$ cat src/rtl/smac_unit_pkg.sv
// Shared definitions for the sequential Booth multiply-accumulate unit:
// operation encodings and controller states.
package smac_unit_pkg;

  localparam logic [1:0] MODE_MUL    = 2'b00;
  localparam logic [1:0] MODE_MULADD = 2'b01;
  localparam logic [1:0] MODE_ACC    = 2'b10;
  localparam logic [1:0] MODE_LOAD   = 2'b11;

  typedef enum logic [1:0] {
    IDLE = 2'b00,
    BUSY = 2'b01,
    DONE = 2'b10
  } state_e;

endpackage

$ cat src/rtl/smac_unit_booth_step.sv
// One radix-2 Booth step on {hi[W:0], lo[W-1:0], q_m1}. hi carries one guard
// bit so that -2^(W-1) * -2^(W-1) cannot overflow the running sum.
module booth_step #(
  parameter int W = 4
) (
  input  logic [W-1:0]   mcand,
  input  logic [2*W+1:0] pp_i,
  output logic [2*W+1:0] pp_o
);
  logic [W:0] hi;
  logic [W:0] m_ext;
  logic [W:0] hi_n;

  always_comb begin
    hi    = pp_i[2*W+1:W+1];
    m_ext = {mcand[W-1], mcand};
    case (pp_i[1:0])
      2'b01:   hi_n = hi + m_ext;
      2'b10:   hi_n = hi - m_ext;
      default: hi_n = hi;
    endcase
    // arithmetic shift right; the old lo[0] becomes the new q_m1
    pp_o = {hi_n[W], hi_n, pp_i[W:1]};
  end
endmodule

$ cat src/rtl/smac_unit.sv
// Sequential signed multiply / multiply-add / accumulate unit. One Booth step
// per BUSY cycle; the result and accumulator are committed on DONE entry.
module smac_unit
  import smac_unit_pkg::*;
#(
  parameter int W     = 4,
  parameter int ACC_W = 8
) (
  input  logic             clk,
  input  logic             rst,
  input  logic             in_valid,
  output logic             in_ready,
  input  logic [W-1:0]     a,
  input  logic [W-1:0]     b,
  input  logic [ACC_W-1:0] addend,
  input  logic [1:0]       mode,
  output logic             out_valid,
  input  logic             out_ready,
  output logic [2*W-1:0]   product,
  output logic [ACC_W-1:0] result,
  output logic             ovf
);
  localparam int PP_W  = 2*W + 2;
  localparam int CNT_W = $clog2(W + 1);

  state_e             state_q, state_d;
  logic [CNT_W-1:0]   cnt_q, cnt_d;
  logic [W-1:0]       a_q, a_d;
  logic [ACC_W-1:0]   addend_q, addend_d;
  logic [1:0]         mode_q, mode_d;
  logic [PP_W-1:0]    pp_q, pp_d, pp_nxt;
  logic [ACC_W-1:0]   acc_q, acc_d;
  logic [2*W-1:0]     product_q, product_d;
  logic [ACC_W-1:0]   result_q, result_d;
  logic               ovf_q, ovf_d;
  logic [ACC_W-1:0]   p_ext, opnd, sum;
  logic               sum_ovf;

  booth_step #(.W(W)) u_step (
    .mcand (a_q),
    .pp_i  (pp_q),
    .pp_o  (pp_nxt)
  );

  // MUL and LOAD add zero, which makes their overflow flag zero for free
  always_comb begin
    p_ext = ACC_W'(signed'(pp_q[2*W:1]));
    case (mode_q)
      MODE_MULADD: opnd = addend_q;
      MODE_ACC:    opnd = acc_q;
      default:     opnd = '0;
    endcase
    sum     = p_ext + opnd;
    sum_ovf = (p_ext[ACC_W-1] == opnd[ACC_W-1]) && (sum[ACC_W-1] != p_ext[ACC_W-1]);
  end

  always_comb begin
    state_d   = state_q;
    cnt_d     = cnt_q;
    a_d       = a_q;
    addend_d  = addend_q;
    mode_d    = mode_q;
    pp_d      = pp_q;
    acc_d     = acc_q;
    product_d = product_q;
    result_d  = result_q;
    ovf_d     = ovf_q;
    case (state_q)
      IDLE: if (in_valid) begin
        a_d      = a;
        addend_d = addend;
        mode_d   = mode;
        pp_d     = {{(W+1){1'b0}}, b, 1'b0};
        cnt_d    = '0;
        state_d  = BUSY;
      end
      BUSY: if (cnt_q == CNT_W'(W)) begin
        product_d = pp_q[2*W:1];
        result_d  = sum;
        ovf_d     = sum_ovf;
        if (mode_q == MODE_ACC || mode_q == MODE_LOAD) acc_d = sum;
        state_d   = DONE;
      end else begin
        pp_d  = pp_nxt;
        cnt_d = cnt_q + 1'b1;
      end
      DONE: if (out_ready) state_d = IDLE;
      default: state_d = IDLE;
    endcase
  end

  always_ff @(posedge clk) begin
    if (rst) begin
      state_q   <= IDLE;
      cnt_q     <= '0;
      a_q       <= '0;
      addend_q  <= '0;
      mode_q    <= '0;
      pp_q      <= '0;
      acc_q     <= '0;
      product_q <= '0;
      result_q  <= '0;
      ovf_q     <= 1'b0;
    end else begin
      state_q   <= state_d;
      cnt_q     <= cnt_d;
      a_q       <= a_d;
      addend_q  <= addend_d;
      mode_q    <= mode_d;
      pp_q      <= pp_d;
      acc_q     <= acc_d;
      product_q <= product_d;
      result_q  <= result_d;
      ovf_q     <= ovf_d;
    end
  end

  assign in_ready  = (state_q == IDLE);
  assign out_valid = (state_q == DONE);
  assign product   = product_q;
  assign result    = result_q;
  assign ovf       = ovf_q;
endmodule

$ cat config.mk
export PLATFORM = asap7
export DESIGN_NAME = smac_unit
export DESIGN_NICKNAME = d
export VERILOG_FILES = /design/src/rtl/smac_unit_pkg.sv /design/src/rtl/smac_unit_booth_step.sv /design/src/rtl/smac_unit.sv
export SDC_FILE = /design/constraint.sdc
export NUM_CORES = 1
export LEC_CHECK = 0
export BUFFER_PORTS_ARGS = -buffer_cell BUFx2_ASAP7_75t_R
export CAP_MARGIN = 20
export CORE_MARGIN = 1
export CORE_UTILIZATION = 53
export CORNER = TC
export DETAILED_ROUTE_END_ITERATION = 7
export PLACE_DENSITY = 0.78
export RECOVER_POWER = 50
export SYNTH_ARGS = -nofsm -noshare
export SYNTH_HDL_FRONTEND = slang
export SYNTH_SLANG_ARGS = --single-unit
export TNS_END_PERCENT = 5
$ cat constraint.sdc
# times in ps, capacitances in fF
create_clock -name clk -period 360 [get_ports clk]
set_input_delay 54 -clock clk [delete_from_list [all_inputs] [get_ports clk]]
set_output_delay 54 -clock clk [all_outputs]
set_load 3 [all_outputs]
==> results.txt, run 1 <==
----------------------------------------------------
[STA]
  Least-Margin Pin Slew ... 106 ps
  Max Clock Skew ... 6.72 ps
  Max Clock Freq ... 2.87 GHz
  Worst hold-check slack ... 11.4 ps
  Count of endpoints failing setup in the final report ... 0
  Part of the cycle the worst path needs ... 0.969
  Total negative slack ... 0 ps
  Max Transition Viols Final ... 0
  Time the worst path needs with I/O delays and setup ... 349 ps
  RSZ-0062 raised after global routing ... false
  Max-Slew Margin vs Limit ... 0.670
  Hold Vio Cnt, Final ... 0

[Drt]
  Vias ... 3,118
  Routed Wire Length ... 807 um
  Avg Vias per Cell ... 6.93
  Number of search-and-repair iterations in the first detailed-routing pass ... 4
  Count of unresolved DRC violations after routing ... 0
  Count of routing violations after the opening detailed-route iteration ... 125
  WL/cell ... 1.79 um
  ANT nets after route ... 0

[Worst setup path]
  CP most frequent cell ... OA211x2_ASAP7_75t_R
  Delay of the slowest critical-path stage ... 68 ps
  CP Cell Sequence ... BUFx6f -> BUFx3 -> INVx1 -> OA211x2 -> OR4x1 -> AO21x1 -> OA211x2 -> OA211x2 -> OR3x1
  Worst reg2reg startpoint ... mode_q[0]
  Data required, critical path ... 424 ps
  Length in cells of the worst reg-to-reg path ... 9
  Setup slack of the most critical reg-to-reg path ... 11 ps
  Max FO, Critical Path ... 7
  Arrival time worst endpoint ... 412 ps
  Terminus of the critical flop-to-flop path ... result[7]
  Slowest stage cell, crit path ... DFFHQNx1_ASAP7_75t_R
  Startpoint-to-endpoint class of the critical path ... reg2reg
  Crit. End Element ... register
  Crit path launch type ... register

[Job]
  Count of maximum capacitance violations ... 0

[Placed design]
  Gpl congestion ... 0.622
  DPL Wire Length ... 614 um
  Post-placement cell count ... 439
  Total of buffers placed on input and output ports ... 40

[Logic synthesis]
  Fraction of the mapped netlist area in compound gates ... 0.279
  Combinational family with the most area after synthesis ... compound AO/OA/AOI/OAI gates
  Cell type contributing the most total cell area after synthesis ... DFFHQNx1_ASAP7_75t_R
  Post-synthesis adder-cell area fraction ... 0.0287
  Leading cell type by number of instances after synthesis ... DFFHQNx1_ASAP7_75t_R
  Mapped cell area ... 44.3 sq um
  Share of the synthesized netlist area taken by xor and xnor gates ... 0.0543
  Share of the synthesized area in the top cell type ... 0.349
  Synth top cells by count ... DFFHQNx1_ASAP7_75t_R (53), OA211x2_ASAP7_75t_R (44), INVx1_ASAP7_75t_R (37), NAND2x1_ASAP7_75t_R (33), AO21x1_ASAP7_75t_R (20)
  Post-synthesis sequential area ratio ... 0.349
  Largest cells by area after synthesis ... DFFHQNx1_ASAP7_75t_R (35%), OA211x2_ASAP7_75t_R (12%), NAND2x1_ASAP7_75t_R (6.5%), XNOR2x2_ASAP7_75t_R (4.3%), AO21x1_ASAP7_75t_R (4.0%)
  Number of warnings reported in the yosys synthesis log ... 1
  Mapped Avg Cell Area ... 0.130 sq um
  Most frequently used flop master after synthesis ... DFFHQNx1_ASAP7_75t_R
  Share of synthesized registers carrying an async set or reset ... 0
  Post-synthesis net count ... 366
  Register bit count reported by yosys ... 53
  Syn Inst Count ... 341
  Netlist cell types ... 33
  Synthesized-area fraction occupied by and/or/nand/nor cells ... 0.216

[Layout]
  Share of post-route cells with drive strength above 1 ... 0.422
  Non-filler instance count after layout ... 450
  Area added between synthesis and finish ... 12.3%
  Register area ... 15.5 sq um
  Area of combinational cells with multiple inputs ... 25.6 sq um
  NumNets Final ... 408
  Layout filler cell count ... 451
  Antenna diode count ... 0

[Floorplan]
  Floorplan Core Area ... 80.8 sq um
  Number of rows created at floorplan ... 33
  Die Span Y ... 11.1 um
  I/O Pins ... 41
  Starting Density ... 0.548
  Die span in x ... 11.1 um
  Die ar. ... 124 sq um

[Power and ir drop]
  Worst voltage drop across the vdd grid ... 2.74 mV
  Power per unit of standard cell area ... 7410 nW/um^2
  Sum of internal, switching and leakage power ... 369 uW
  Pleak ... 45.6 nW

[Min path]
  Number of cells on the worst hold path ... 3
  Endpoint of the worst hold-timing path ... state_q[1]
  Class of the tightest hold or removal check ... in2reg
  Worst hold path startpoint ... out_ready

[Status]
  Status ... complete, no violations

[Clock tree]
  Clock tree from TritonCTS ... built
  CTS buffer count ... 5
  Clk Latency, worst-skew pair ... 59 ps
  Clock-pin slew on the worst setup and hold paths ... 49 ps
  Hold bufs inserted after CTS ... 0
  Number of sinks driven by the clock tree ... 53
  Maximum buffer depth of the clock tree ... 2
  Post-CTS sizing ... 0
  CTS Root Cell ... BUFx2_ASAP7_75t_R
  Htree depth ... 2

[GRT]
  Largest net degree at the start of global routing ... 32
  Number of global-route vias before repair ... 2,905
  Total global routing track utilization ... 0.0825
  Grt ovf ... 0
  Wire length of the first global-routing pass ... 1340 um

----------------------------------------------------
[layout by cell type (no fill, tap or decap), types with 5 or more instances in the layout]
cell	instances
INVx1_ASAP7_75t_R	37
BUFx3_ASAP7_75t_R	9
OA21x2_ASAP7_75t_R	9
NOR2x1_ASAP7_75t_R	17
BUFx2_ASAP7_75t_R	47
OA211x2_ASAP7_75t_R	44
AND3x1_ASAP7_75t_R	14
DFFHQNx1_ASAP7_75t_R	53
NAND2x1_ASAP7_75t_R	33
OR3x1_ASAP7_75t_R	10
AO21x1_ASAP7_75t_R	20
AND2x2_ASAP7_75t_R	13
OR2x2_ASAP7_75t_R	8
AOI21x1_ASAP7_75t_R	7
MAJx2_ASAP7_75t_R	5
XNOR2x2_ASAP7_75t_R	12
[critical path: cells and delay by family (launching register included)]
kind | cells | cell delay (ps)
flip-flops | 1 | 68
AND/OR/NAND/NOR | 2 | 67
buffers and inverters | 3 | 64
AO/OA/AOI/OAI | 4 | 152
[through the flow]
| stage | cell area (sq um) | setup slack (ps) | utilization |
|---|---|---|---|
| floorplan | 44.3 | 5.87 | - |
| global placement | 48.6 | 25.8 | 0.601 |
| detailed placement | 48.6 | 17.4 | 0.601 |
| CTS | 49.4 | 10.3 | 0.611 |
| global route | 49.7 | 1.76 | 0.615 |
| finish | 49.7 | 11.3 | 0.615 |
[registers in the layout, summed over array words and instances, names as in the netlist]
signal,cells
ovf,1
product,8
mode_q,2
acc_q,8
pp_q,9
addend_q,8
cnt_q,3
state_q,2
result,8
a_q,4
[cell families (layout without fill, tap and decap cells)]
| kind of cell | Yosys count | count (layout) |
|---|---|---|
| xor gates and xnor gates | 15 | 15 |
| DFF | 53 | 53 |
| buffers and inverters | 56 | 99 |
| AOI/OAI and AO/OA | 105 | 105 |
| adders and majority gates | 8 | 8 |
| and+or+nand+nor | 104 | 104 |
[routing by layer]
| metal | vias to the layer above | wire length (um) | track usage |
|---|---|---|---|
| M7 | - | 0 | 0 |
| M6 | 0 | 0 | 0 |
| M1 | 1262 | - | - |
| M2 | 1689 | 318 | 0.191 |
| M5 | 0 | 22 | 0.0214 |
| M4 | 29 | 62 | 0.0238 |
| M3 | 138 | 404 | 0.164 |
[cell type report]
| cell class | instances | share of cell area |
|---|---|---|
| tap | 66 | 0.0387 |
| clock buffer | 8 | 0.0170 |
| multi-input combinational | 232 | 0.515 |
| inverter | 38 | 0.0337 |
| sequential | 53 | 0.311 |
| timing repair buffer | 53 | 0.0848 |
[what timing repair did]
item,4_1_cts,5_1_grt
setup endpoints to repair,0,2
hold endpoints to repair,0,0
setup buffers,0,3
[where the power goes]
part           internal (mW)  switching (mW)  leakage [nW]
combinational         0.0409          0.0438          32.8
clock                 0.0402          0.0550          1.02
sequential             0.181         0.00730          11.8
[worst max-delay path by stage]
stage / from / endpoint / slack, ps / cells after the start
after floorplan: pp_q[1] / pp_q[7] / 6 / 9
after detailed placement: mode_q[0] / acc_q[6] / 17 / 10
final: mode_q[0] / result[7] / 11 / 9
after CTS: mode_q[1] / acc_q[6] / 10 / 10
after global placement: mode_q[0] / acc_q[6] / 26 / 10
after global routing: mode_q[0] / acc_q[6] / 2 / 10
(Power assumes the default switching activity.)
==> run 2, diff against run 1 <==
- BUFFER_PORTS_ARGS: -buffer_cell BUFx2_ASAP7_75t_R -> not set
- CORE_UTILIZATION: 53 -> 55
- DONT_BUFFER_PORTS: not set -> 1
- PLACE_DENSITY: 0.78 -> 0.76
==> results.txt, run 2 (same netlist as run 1, synthesis figures left out) <==
----------------------------------------------------
[Clock tree]
  Clock tree from TritonCTS ... built
  Maximum buffer depth of the clock tree ... 2 (unchanged)
  Htree depth ... 2 (unchanged)
  Clk Latency, worst-skew pair ... 60 ps (about the same)
  Number of sinks driven by the clock tree ... 53 (unchanged)
  CTS buffer count ... 5 (unchanged)
  Clock-pin slew on the worst setup and hold paths ... 49 ps (about the same)
  CTS Root Cell ... BUFx2_ASAP7_75t_R

[Floorplan]
  Die ar. ... 120 sq um (-3.0%)
  Die Span Y ... 11.0 um (-1.5%)
  I/O Pins ... 41 (unchanged)
  Starting Density ... 0.575 (+0.0274)
  Floorplan Core Area ... 77.0 sq um (-4.8%)
  Die span in x ... 11.0 um (-1.5%)
  Number of rows created at floorplan ... 32 (-3.0%)

[Status]
  Status ... complete, no violations

[GRT]
  Number of global-route vias before repair ... 2,748 (-5.4%)
  Wire length of the first global-routing pass ... 1290 um (-3.4%)
  Total global routing track utilization ... 0.0820 (-0.000507)
  Largest net degree at the start of global routing ... 34 (+6.3%)
  Grt ovf ... 0 (unchanged)

[Power and ir drop]
  Power per unit of standard cell area ... 7960 nW/um^2 (+7.4%)
  Worst voltage drop across the vdd grid ... 2.68 mV (-2.0%)
  Pleak ... 42.2 nW (-7.6%)
  Sum of internal, switching and leakage power ... 375 uW (+1.8%)

[Job]
  Count of maximum capacitance violations ... 0 (unchanged)

[STA]
  Time the worst path needs with I/O delays and setup ... 346 ps (-3.03 ps)
  Least-Margin Pin Slew ... 122 ps (+16.5 ps)
  Worst hold-check slack ... 0.804 ps (-10.6 ps)
  Max-Slew Margin vs Limit ... 0.619 (-0.0514)
  Part of the cycle the worst path needs ... 0.960 (-0.00843)
  Max Clock Freq ... 2.89 GHz (+0.88%)
  Hold Vio Cnt, Final ... 0 (unchanged)
  Count of endpoints failing setup in the final report ... 0 (unchanged)
  Max Transition Viols Final ... 0 (unchanged)
  Max Clock Skew ... 7.41 ps (+0.695 ps)
  Total negative slack ... 0 ps (unchanged)

[Worst setup path]
  Data required, critical path ... 403 ps (-20 ps)
  Max FO, Critical Path ... 7 (unchanged)
  CP Cell Sequence ... BUFx6f -> AO22x2 -> AND2x2 -> FAx1 -> INVx1 -> MAJx2 -> OAI21x1 -> AO221x1 -> XNOR2x2 -> AOI21x1
  Crit. End Element ... register
  Number of buffers and inverters on the critical path ... 2 (-1)
  Startpoint-to-endpoint class of the critical path ... reg2reg
  Category of cells accounting for the largest share of critical-path delay ... compound AO/OA/AOI/OAI gates
  Logic depth of the worst setup path including buffers ... 10 (+1)
  Arrival time worst endpoint ... 389 ps (-23 ps)
  Crit path launch type ... register
  Length in cells of the worst reg-to-reg path ... 10 (+1)
  Slowest stage cell, crit path ... DFFHQNx1_ASAP7_75t_R
  Delay of the slowest critical-path stage ... 76 ps (+8 ps)

[Min path]
  Class of the tightest hold or removal check ... in2reg
  Number of cells on the worst hold path ... 2 (-1)

[Layout]
  Largest register FFs ... 9 (unchanged)
  NumNets Final ... 372 (-8.8%)
  Most frequent cells in the layout ... DFFHQNx1_ASAP7_75t_R (53), OA211x2_ASAP7_75t_R (44), INVx1_ASAP7_75t_R (37)
  Most frequent standard cell in the layout excluding fill and tap cells ... DFFHQNx1_ASAP7_75t_R
  Post-layout util ... 0.612 (-0.00296)
  Antenna diode count ... 0 (unchanged)
  Layout filler cell count ... 410 (-9.1%)
  Area added between synthesis and finish ... 6.46%
  Largest Register ... pp_q
  Share of post-route cells with drive strength above 1 ... 0.365 (-0.0569)

[Placed design]
  DPL Wire Length ... 597 um (-2.8%)
  Gpl congestion ... 0.589 (-5.3%)
  Total of buffers placed on input and output ports ... 0 (-100%)

[Drt]
  ANT nets after route ... 0 (unchanged)
  Count of routing violations after the opening detailed-route iteration ... 96 (-23%)
  Routed Wire Length ... 802 um (-0.62%)
  WL/cell ... 1.95 um (+8.5%)
  Vias ... 3,005 (-3.6%)
  Count of unresolved DRC violations after routing ... 0 (unchanged)
  Number of search-and-repair iterations in the first detailed-routing pass ... 4 (unchanged)
  Avg Vias per Cell ... 7.29 (+5.3%)

----------------------------------------------------
==> run 2: cell types whose count changed in the layout (fill, tap and decap cells not counted) <==
cell,delta
BUFx10_ASAP7_75t_R,-2
BUFx4f_ASAP7_75t_R,+1
INVx3_ASAP7_75t_R,+1
BUFx6f_ASAP7_75t_R,-1
AO22x2_ASAP7_75t_R,+1
BUFx2_ASAP7_75t_R,-36
BUFx24_ASAP7_75t_R,+1
AO22x1_ASAP7_75t_R,-1
==> run 2: final timing paths <==
check / from / to / slack, ps
min: rst / acc_q[7] / 0.8
max: mode_q[0] / acc_q[6] / 14
min reg2reg: result[4] / result[4] / 65
max reg2reg: mode_q[0] / acc_q[6] / 14
==> run 2: worst register-to-register path: stages, from the launching register on <==
cell and delay, ps:
DFFHQNx1_ASAP7_75t_R 76, BUFx6f_ASAP7_75t_R 29, AO22x2_ASAP7_75t_R 30, AND2x2_ASAP7_75t_R 24
FAx1_ASAP7_75t_R 28, INVx1_ASAP7_75t_R 17, MAJx2_ASAP7_75t_R 33, OAI21x1_ASAP7_75t_R 9
AO221x1_ASAP7_75t_R 33, XNOR2x2_ASAP7_75t_R 39, AOI21x1_ASAP7_75t_R 13
==> run 2: through the flow <==
stage | cell area, sq um | worst slack [ps] | cells
CTS | 46.7 | 5.89 | 407
global route | 47.1 | -0.0245 | 412
finish | 47.1 | 14.4 | 412
global placement | 45.6 | 17.5 | 397
detailed placement | 45.6 | 12.5 | 397
floorplan | 44.3 | 5.87 | 341
==> run 2: layout make-up <==
type                            instances  area [sq um]  area share
Inverter                               38          1.68      0.0356
Timing Repair Buffer                   17          1.52      0.0322
Clock inverter                          1        0.0729     0.00155
Clock buffer                            7         0.919      0.0195
Tap cell                               64          1.87      0.0396
Multi-Input combinational cell        232          25.6       0.544
Sequential cell                        53          15.5       0.328
==> run 2: layer usage <==
| layer | wire [um] | GRT usage | up-vias | share of wire |
|---|---|---|---|---|
| M1 | - | - | 1190 | - |
| M5 | 34 | 0.0261 | 0 | 0.042 |
| M3 | 377 | 0.159 | 151 | 0.47 |
| M4 | 61 | 0.0221 | 31 | 0.076 |
| M6 | 0 | 0 | 0 | 0 |
| M7 | 0 | 0 | - | 0 |
| M2 | 328 | 0.192 | 1633 | 0.41 |
==> run 2: power breakdown <==
part / internal [mW] / switching [mW] / leakage (nW)
combinational: 0.0380 / 0.0427 / 29.1
sequential: 0.181 / 0.00729 / 11.8
clock: 0.0480 / 0.0577 / 1.27
total: 0.267 / 0.108 / 42.2
==> run 2: timing repair <==
item / 4_1_cts / 5_1_grt
gates resized for setup: 0 / 1
hold buffers: 2 / 3
endpoints found under the setup margin: 0 / 2
setup buffers: 0 / 2
endpoints found under the hold margin: 11 / 3
